## config.mk

```make
export PLATFORM = ihp-sg13g2
export DESIGN_NAME = seq_div
export DESIGN_NICKNAME = d
export VERILOG_FILES = /design/src/rtl/seq_div.sv
export SDC_FILE = /design/constraint.sdc
export NUM_CORES = 1
export LEC_CHECK = 0
export BUFFER_PORTS_ARGS = -buffer_cell sg13g2_buf_2
export CAP_MARGIN = 20
export CORE_UTILIZATION = 50
export CTS_CLUSTER_DIAMETER = 200
export CTS_CLUSTER_SIZE = 5
export DETAILED_ROUTE_END_ITERATION = 6
export PLACE_DENSITY = 0.81
export SLEW_MARGIN = 20
export SYNTH_ARGS = -nofsm -noshare
export SYNTH_HDL_FRONTEND = slang
export SYNTH_SLANG_ARGS = --single-unit
```

## constraint.sdc

```tcl
create_clock -name clk -period 1.39 [get_ports clk]
set_input_delay 0.2085 -clock clk [delete_from_list [all_inputs] [get_ports clk]]
set_output_delay 0.2085 -clock clk [all_outputs]
set_load 0.005 [all_outputs]
```

## src/rtl/seq_div.sv

```systemverilog
// seq_div: multi-cycle unsigned restoring divider, one quotient bit per clock,
// MSB first, with a start/busy/done handshake. Latency is fixed at WIDTH
// cycles from acceptance to the done pulse, regardless of operand values.
module seq_div #(
    parameter int WIDTH = 4
) (
    input  logic             clk,
    input  logic             rst_n,
    input  logic             start,
    input  logic [WIDTH-1:0] dividend,
    input  logic [WIDTH-1:0] divisor,
    output logic             busy,
    output logic             done,
    output logic [WIDTH-1:0] quot,
    output logic [WIDTH-1:0] rem,
    output logic             dz
);

    // Counter must hold WIDTH itself after the final increment.
    localparam int CW = $clog2(WIDTH) + 1;

    typedef enum logic [1:0] {
        S_IDLE,
        S_RUN,
        S_DONE
    } state_e;

    state_e           state_q, state_d;
    logic [CW-1:0]    cnt_q,   cnt_d;
    logic [WIDTH:0]   pr_q,    pr_d;     // partial remainder, one extra bit for the trial sign
    logic [WIDTH-1:0] wq_q,    wq_d;     // working quotient / dividend shift register
    logic [WIDTH-1:0] dvs_q,   dvs_d;    // divisor latched at acceptance
    logic [WIDTH-1:0] quot_q,  quot_d;
    logic [WIDTH-1:0] rem_q,   rem_d;
    logic             dz_q,    dz_d;

    logic [WIDTH:0]   shifted;
    logic [WIDTH:0]   trial;
    logic             last_iter;
    logic             accept;

    // The partial remainder is always below 2^WIDTH after a restore step, so
    // its top bit never feeds the next shift; it exists only as the trial sign.
    logic pr_msb_unused;
    assign pr_msb_unused = pr_q[WIDTH];

    // One restoring step: shift in the next dividend bit and trial-subtract.
    always_comb begin
        shifted   = {pr_q[WIDTH-1:0], wq_q[WIDTH-1]};
        trial     = shifted - {1'b0, dvs_q};
        last_iter = (cnt_q == CW'(WIDTH - 1));
        accept    = start && ((state_q == S_IDLE) || (state_q == S_DONE));
    end

    // Next-state logic: IDLE -> RUN on start, RUN -> DONE on the last step,
    // DONE lasts one cycle and may immediately accept a new operation.
    always_comb begin
        // NOTE: assign a default to every combinational output first; a path
        // that leaves a variable unassigned infers a latch.
        state_d = state_q;
        case (state_q)
            S_IDLE:  if (start) state_d = S_RUN;
            S_RUN:   if (last_iter) state_d = S_DONE;
            S_DONE:  state_d = start ? S_RUN : S_IDLE;
            default: state_d = S_IDLE;
        endcase
    end

    // Datapath next-state: load operands on acceptance, iterate in RUN and
    // publish the result on the final step; results hold otherwise.
    always_comb begin
        cnt_d  = cnt_q;
        pr_d   = pr_q;
        wq_d   = wq_q;
        dvs_d  = dvs_q;
        quot_d = quot_q;
        rem_d  = rem_q;
        dz_d   = dz_q;
        if (accept) begin
            wq_d  = dividend;
            dvs_d = divisor;
            pr_d  = '0;
            cnt_d = '0;
        end else if (state_q == S_RUN) begin
            pr_d  = trial[WIDTH] ? shifted : trial;
            wq_d  = {wq_q[WIDTH-2:0], ~trial[WIDTH]};
            cnt_d = cnt_q + CW'(1);
            if (last_iter) begin
                quot_d = wq_d;
                rem_d  = pr_d[WIDTH-1:0];
                dz_d   = (dvs_q == '0);
            end
        end
    end

    // State and datapath registers, all cleared by the asynchronous reset.
    always_ff @(posedge clk or negedge rst_n) begin
        // NOTE: sequential state uses non-blocking assignments so every
        // register samples the pre-edge values of the others.
        if (!rst_n) begin
            state_q <= S_IDLE;
            cnt_q   <= '0;
            pr_q    <= '0;
            wq_q    <= '0;
            dvs_q   <= '0;
            quot_q  <= '0;
            rem_q   <= '0;
            dz_q    <= 1'b0;
        end else begin
            state_q <= state_d;
            cnt_q   <= cnt_d;
            pr_q    <= pr_d;
            wq_q    <= wq_d;
            dvs_q   <= dvs_d;
            quot_q  <= quot_d;
            rem_q   <= rem_d;
            dz_q    <= dz_d;
        end
    end

    // Handshake flags decode straight from the state, so they are mutually
    // exclusive and clear immediately on reset.
    always_comb begin
        busy = (state_q == S_RUN);
        done = (state_q == S_DONE);
        quot = quot_q;
        rem  = rem_q;
        dz   = dz_q;
    end

endmodule

```

==> impl_results.md, run 1 <==
* Inserted Clock Buffers at 5
* Data required time of the worst path at 1.47 ns
* Layout-stage area growth over the synthesis result at 10.6%
* Antenna violations before repair at 0
* Overall die area at roughly 0.012 mm2
* Sum of Metal3 wire segment lengths after detailed routing at 2.14 mm
* ANT cells at 0
* Boundary Pins at 22
* Vias at 1349
* Number of max-fanout violations in the final report at 0
* Arrival time of data at the critical path endpoint at between 1 and 1.5 ns
* Routed len/inst at roughly 25 um
* Startpoint of the worst-slack reg-to-reg timing path: dvs_q[0]
* R2R Path End: rem[1]
* Relative slew slack at about nine tenths
* Clk_skew at about 0.0019 ns
* Unrepaired setup endpoints after global routing: false
* Clock latency reported for the late side of the worst-skew pair at ~0.19 ns
* Total Nets Final at 210
* Area after detailed placement at a little under 0.003 mm2
* Total setup violations reported at the end of the flow at 0
* Portion of total power attributed to the clock network at under 10%
* Worst-case vdd ir drop at 12.3 mV
* GRT Max-Usage Layer: Metal2
* Cell count of the worst reg-to-reg path at 7
* Post-DP HPWL at 3.90 mm
* Number of hold violations in the final report at 0
* Time the worst path needs with I/O delays and setup at approximately 1.3 ns
* Period Utilization, post-route at between 90% and 100%
* Row cnt at 19
* Setup slack, reg-to-reg at slightly below 0.1 ns
* Startpoint kind of the worst setup timing path: flip-flop
* Worst-path maximum fanout at 6
* Via count of the first global-routing pass at between 1000 and 1500
* Core Box Area at approximately 0.0052 mm2
* TritonCTS clock tree: done
* Part of the total power dissipated in combinational logic at around 40%
* Critical path endpoint category: flip-flop
* Worst hold slack at roughly 0.18 ns
* Min-delay worst type: in -> reg
* Wire length on Metal2 at ~2.7 mm
* Number of DRC violations after detailed-routing iteration 0 at approximately 220
* Global routing usage on Metal2 at 16.3%
* Post-Layout Inst Area at 0.00298 mm2
* Gate count after technology mapping at 162
* GR Overflow Total at 0
* Maximum Capacitance Violations at 0
* Net switching power figure at about 1.2 mW
* Starting utilization of the core area at 51.4%
* Number of tap cells inserted at 0
* Global routing Metal3 resource utilization at 9.05%
* First-pass detailed-route iteration total at 4
* Number of inserted filler cells in the final layout at 296
* Switching share of power at approximately a third
* Leak at 155 nW
* Fin. max-slew vios at 0
* Kind of critical path: reg -> reg
* Chip Width at 108 um
* Maximum buffer depth of the clock tree at 2
* Setup bufs post-CTS at 0
* Post-CTS Resized at 0
* Port bufs at 21
* Flop and latch count out of synthesis at 26
* Achievable frequency at between 700 and 800 MHz
* Number of clock sinks at 26
* Depth of the CTS H-tree at 2
* Residual antenna-violating net count after detailed routing at 0
* Part of the Yosys area used for sequential elements at between 40 and 50%
* Clock-pin slew of the registers on the worst-case setup and hold paths at approximately 0.05 ns
* Detailed Route WL at slightly below 5 mm
* Wire length of the first global-routing pass at ~8 mm
* Global placement routability congestion at around 0.5
* Average vias per placed instance at approximately 6.8
* Outcome: completed
* Fraction of final layout cells with drive strength greater than 1 at between 10% and 20%
* Cell chosen for the clock root: buf_4
* Total Power Consumption at roughly 3.4 mW
* Flip-flop cell with the highest count after synthesis: dfrbpq_1
* Total nets after synthesis at approximately 170
* Total global-route track usage at slightly above 6%
* Die extent in y at around 110 um
* Hold bufs inserted after CTS at 0
* Setup Total Neg Slack at 0 ns
* Pin count of the biggest net entering global routing at 9
* Start point of the worst hold path: divisor[3]
* Register share of total power at about half
* Internal power component at approximately 2.2 mW
* Power per Cell Area at around 1100 mW/mm2
* Netlist cell types at 30
* Hold Path Stages at 3
* GRT Metal4 Usage at 0%
* Hold Path Sink: dvs_q[3]
* DR DRC count at 0
* Post-Synthesis Mean Instance Area at around 17 um2
* Post-synthesis instance area at 0.00269 mm2
* Worst-margin pin slew at about 0.26 ns
* Number of synthesis warnings at 1
* Amount of wire on Metal4 after detailed routing at roughly 130 um
==> routing by layer <==
layer | share of wire (%) | vias to the layer above
Metal4 | 2.6 | 0
Metal5 | 0 | -
Metal2 | 54 | 631
Metal3 | 43 | 42
Metal1 | - | 676
==> sequential cells by signal, indices dropped and copies added (netlist names) <==
name	cells
dvs_q	4
pr_q	4
quot	4
rem	4
wq_q	4
cnt_q	3
state_q	2
dz	1
==> worst max-delay path: stages (launching register included) <==
cell      delay, ns
dfrbpq_1       0.21
nor2b_2        0.18
buf_1          0.16
xor2_1         0.25
nand3_1        0.14
a21oi_1        0.13
nor4_1         0.08
nand2_1        0.04
==> area by class of cell <==
type | count | area, um2 | share of cell area, %
sequential | 26 | 1270 | 42.8
multi-input combinational | 122 | 1250 | 41.8
clock buffer | 5 | 72.6 | 2.44
inverter | 7 | 68.9 | 2.31
clock inverter | 2 | 10.9 | 0.365
timing repair buffer | 37 | 307 | 10.3
==> worst max path at each step <==
stage	start	end	slack, ns	cells after the start
after floorplan	dvs_q[0]	rem[3]	0.32	7
after global placement	state_q[1]	rem[0]	0.20	8
after detailed placement	dvs_q[0]	rem[1]	0.16	7
after CTS	dvs_q[0]	rem[1]	0.14	7
after global routing	dvs_q[0]	rem[1]	0.02	7
final	dvs_q[0]	rem[1]	0.1	7
==> cells in the final DEF, fill, tap and decap left out, drive strengths merged, types with 4 or more instances in the layout <==
cell / Yosys / routed
dfrbpq: 26 / 26
nor3: 5 / 5
nor2: 9 / 9
nand2b: 5 / 5
a22oi: 5 / 5
nand4: 6 / 6
buf: 7 / 42
nor2b: 6 / 6
o21ai: 15 / 15
a21o: 4 / 4
a21oi: 13 / 13
nand2: 20 / 20
nand3: 12 / 12
inv: 7 / 9
mux2: 8 / 8
nor4: 5 / 5
==> logic make-up after synthesis <==
logic type / count (synthesis) / synth area share (%)
buffers and inverters: 14 / 6.47
DFF: 26 / 47.3
muxes: 8 / 5.45
and+or+nand+nor: 69 / 22.6
xor gates and xnor gates: 6 / 3.23
AOI/OAI and AO/OA: 39 / 14.9
==> Yosys cell counts, types with 3 or more instances <==
cell type  instances  area [um2]
xor2_1             3        43.5
dfrbpq_1          26        1270
nand3_1           12         109
o21ai_1           15         136
nand2b_1           4        36.3
mux2_1             7         127
nor2b_1            5        45.4
xnor2_1            3        43.5
nor2_1             9        65.3
nor4_1             5        54.4
nand4_1            6        65.3
a21oi_1           11        99.8
buf_4              3        43.5
a22oi_1            5        54.2
nand2_1           19         138
inv_1              5        27.2
nor3_1             5        45.4
==> metrics by stage <==
step / instances / util [%] / worst slack, ns
5_1_grt: 199 / 56.9 / 0.0166
3_3_place_gp: 192 / 55.3 / 0.201
2_1_floorplan: 162 / - / 0.317
6_report: 199 / 56.9 / 0.0978
3_5_place_dp: 192 / 55.3 / 0.162
4_1_cts: 199 / 56.9 / 0.137
==> power by group through the flow <==
stage / Combinational [mW] / Clock [mW] / Sequential (mW)
2_1_floorplan: 1.09 / 0 / 1.66
3_3_place_gp: 1.32 / 0 / 1.72
3_5_place_dp: 1.38 / 0 / 1.73
4_1_cts: 1.39 / 0.304 / 1.72
5_1_grt: 1.57 / 0.336 / 1.75
6_report: 1.39 / 0.297 / 1.72
(Power assumes the default switching activity.)
==> inputs of run 2 (changes only) <==
BUFFER_PORTS_ARGS = not set   (was -buffer_cell sg13g2_buf_2)
DONT_BUFFER_PORTS = 1   (was not set)
PLACE_DENSITY = 0.76   (was 0.81)
==> impl_results.md, run 2 (synthesis results as in run 1) <==
* Global placement routability congestion at between 0.4 and 0.5
* Die extent in y at 108 um
* Clock-pin slew of the registers on the worst-case setup and hold paths at 0.05 ns
* Critical path endpoint category: flip-flop
* Total global-route track usage at under 10%
* Time the worst path needs with I/O delays and setup at around 1.3 ns
* Core Box Area at 0.00524 mm2
* Kind of critical path: reg -> reg
* Min-delay worst type: in -> async
* Worst hold slack at between 0.1 and 0.15 ns
* Number of inserted filler cells in the final layout at 290
* Maximum buffer depth of the clock tree at 2
* Row cnt at 19
* GR Overflow Total at 0
* Setup Total Neg Slack at 0 ns
* Detailed Route WL at 4.83 mm
* Period Utilization, post-route at between 90% and 100%
* Fraction of final layout cells with drive strength greater than 1 at about a tenth
* ANT cells at 0
* Number of clock sinks at 26
* Chip Width at between 100 and 150 um
* Fin. max-slew vios at 0
* Hold bufs inserted after CTS at 0
* Number of hold violations in the final report at 0
* Number of max-fanout violations in the final report at 0
* Clk_skew at 0.00359 ns
* Layout-stage area growth over the synthesis result at 2.29%
* Port bufs at 0
* Number of DRC violations after detailed-routing iteration 0 at roughly 150
* Finished Layout Cells at 173
* Startpoint kind of the worst setup timing path: flip-flop
* Worst-margin pin slew at around 0.34 ns
* Routed len/inst at 27.9 um
* Residual antenna-violating net count after detailed routing at 0
* Depth of the CTS H-tree at 2
* Maximum Capacitance Violations at 0
* Overall die area at between 0.01 and 0.015 mm2
* Outcome: completed
* Antenna violations before repair at 0
* Cell chosen for the clock root: buf_4
* Wire length of the first global-routing pass at approximately 8 mm
* Post-DP HPWL at around 3.7 mm
* Average vias per placed instance at about 7.3
* Arrival time of data at the critical path endpoint at roughly 1.3 ns
* Total instance count after detailed placement at around 170
* Relative slew slack at 86.4%
* Total Nets Final at around 180
* Post-CTS Resized at 0
* Total setup violations reported at the end of the flow at 0
* Achievable frequency at slightly below 800 MHz
* Vias at around 1300
* Data required time of the worst path at roughly 1.5 ns
* Clock latency reported for the late side of the worst-skew pair at roughly 0.19 ns
* Pin count of the biggest net entering global routing at 27
* Number of tap cells inserted at 0
* Boundary Pins at 22
* Setup bufs post-CTS at 0
* Most common library cell in the layout ignoring fill and taps: dfrbpq_1
* Starting utilization of the core area at roughly 51%
* Worst-path maximum fanout at 5
* First-pass detailed-route iteration total at 4
* Unrepaired setup endpoints after global routing: false
* Commonest non-fill, non-tap cells in the layout: 26 x dfrbpq_1, 19 x nand2_1, 15 x o21ai_1, 12 x nand3_1, 11 x a21oi_1
* Via count of the first global-routing pass at between 1000 and 1500
* Inserted Clock Buffers at 5
* DR DRC count at 0
* TritonCTS clock tree: done
[run 2: cell types whose count changed in the layout (fill, tap and decap cells not counted), sizes merged]
cell and delta:
buf -26
[run 2: cell type report]
cell class | instances | area [um2] | share of cell area [%]
clock inverters | 2 | 10.9 | 0.395
flip-flops and latches | 26 | 1270 | 46.2
multi-input cells | 122 | 1250 | 45.2
inverters | 7 | 68.9 | 2.50
clock buffers | 5 | 72.6 | 2.63
repair buffers | 11 | 83.5 | 3.03
[run 2: routing by layer]
metal / vias to the layer above / global-route usage (%) / wire [um]
Metal5: - / 0 / 47
Metal4: 6 / 0.854 / 409
Metal3: 72 / 8.18 / 1880
Metal2: 565 / 16.0 / 2500
Metal1: 625 / - / -
[run 2: worst paths after layout]
| path | startpoint | cells past startpoint | endpoint | slack (ns) |
|---|---|---|---|---|
| worst max-delay path | pr_q[0] | 6 | rem[3] | 0.12 |
| worst min-delay path | rst_n | 0 | rem[1] | 0.11 |
| worst max register to register | pr_q[0] | 6 | rem[3] | 0.12 |
| worst min register to register | rem[3] | 2 | rem[3] | 0.30 |
| max in group asynchronous | rst_n | 0 | wq_q[1] | 1.25 |
| min in group clk | divisor[3] | 2 | dvs_q[3] | 0.11 |
[run 2: metrics by stage]
step / instance area [um2] / setup WS, ns / utilization (%)
floorplan: 2690 / 0.317 / -
global placement: 2670 / 0.159 / 51.0
detailed placement: 2670 / 0.130 / 51.0
CTS: 2760 / 0.112 / 52.6
global route: 2760 / 0.00105 / 52.6
finish: 2760 / 0.122 / 52.6
[run 2: worst max-delay path, stage by stage, from the launching register on]
cell      delay, ns
dfrbpq_1       0.35
nor2b_1        0.08
o21ai_1        0.17
a21oi_1        0.13
xnor2_1        0.15
mux2_1         0.20
o21ai_1        0.07
Power of run 2 is left out: the tool's default activity adds up to more than one toggle a clock period on the data nets, which glitch-free logic cannot reach.
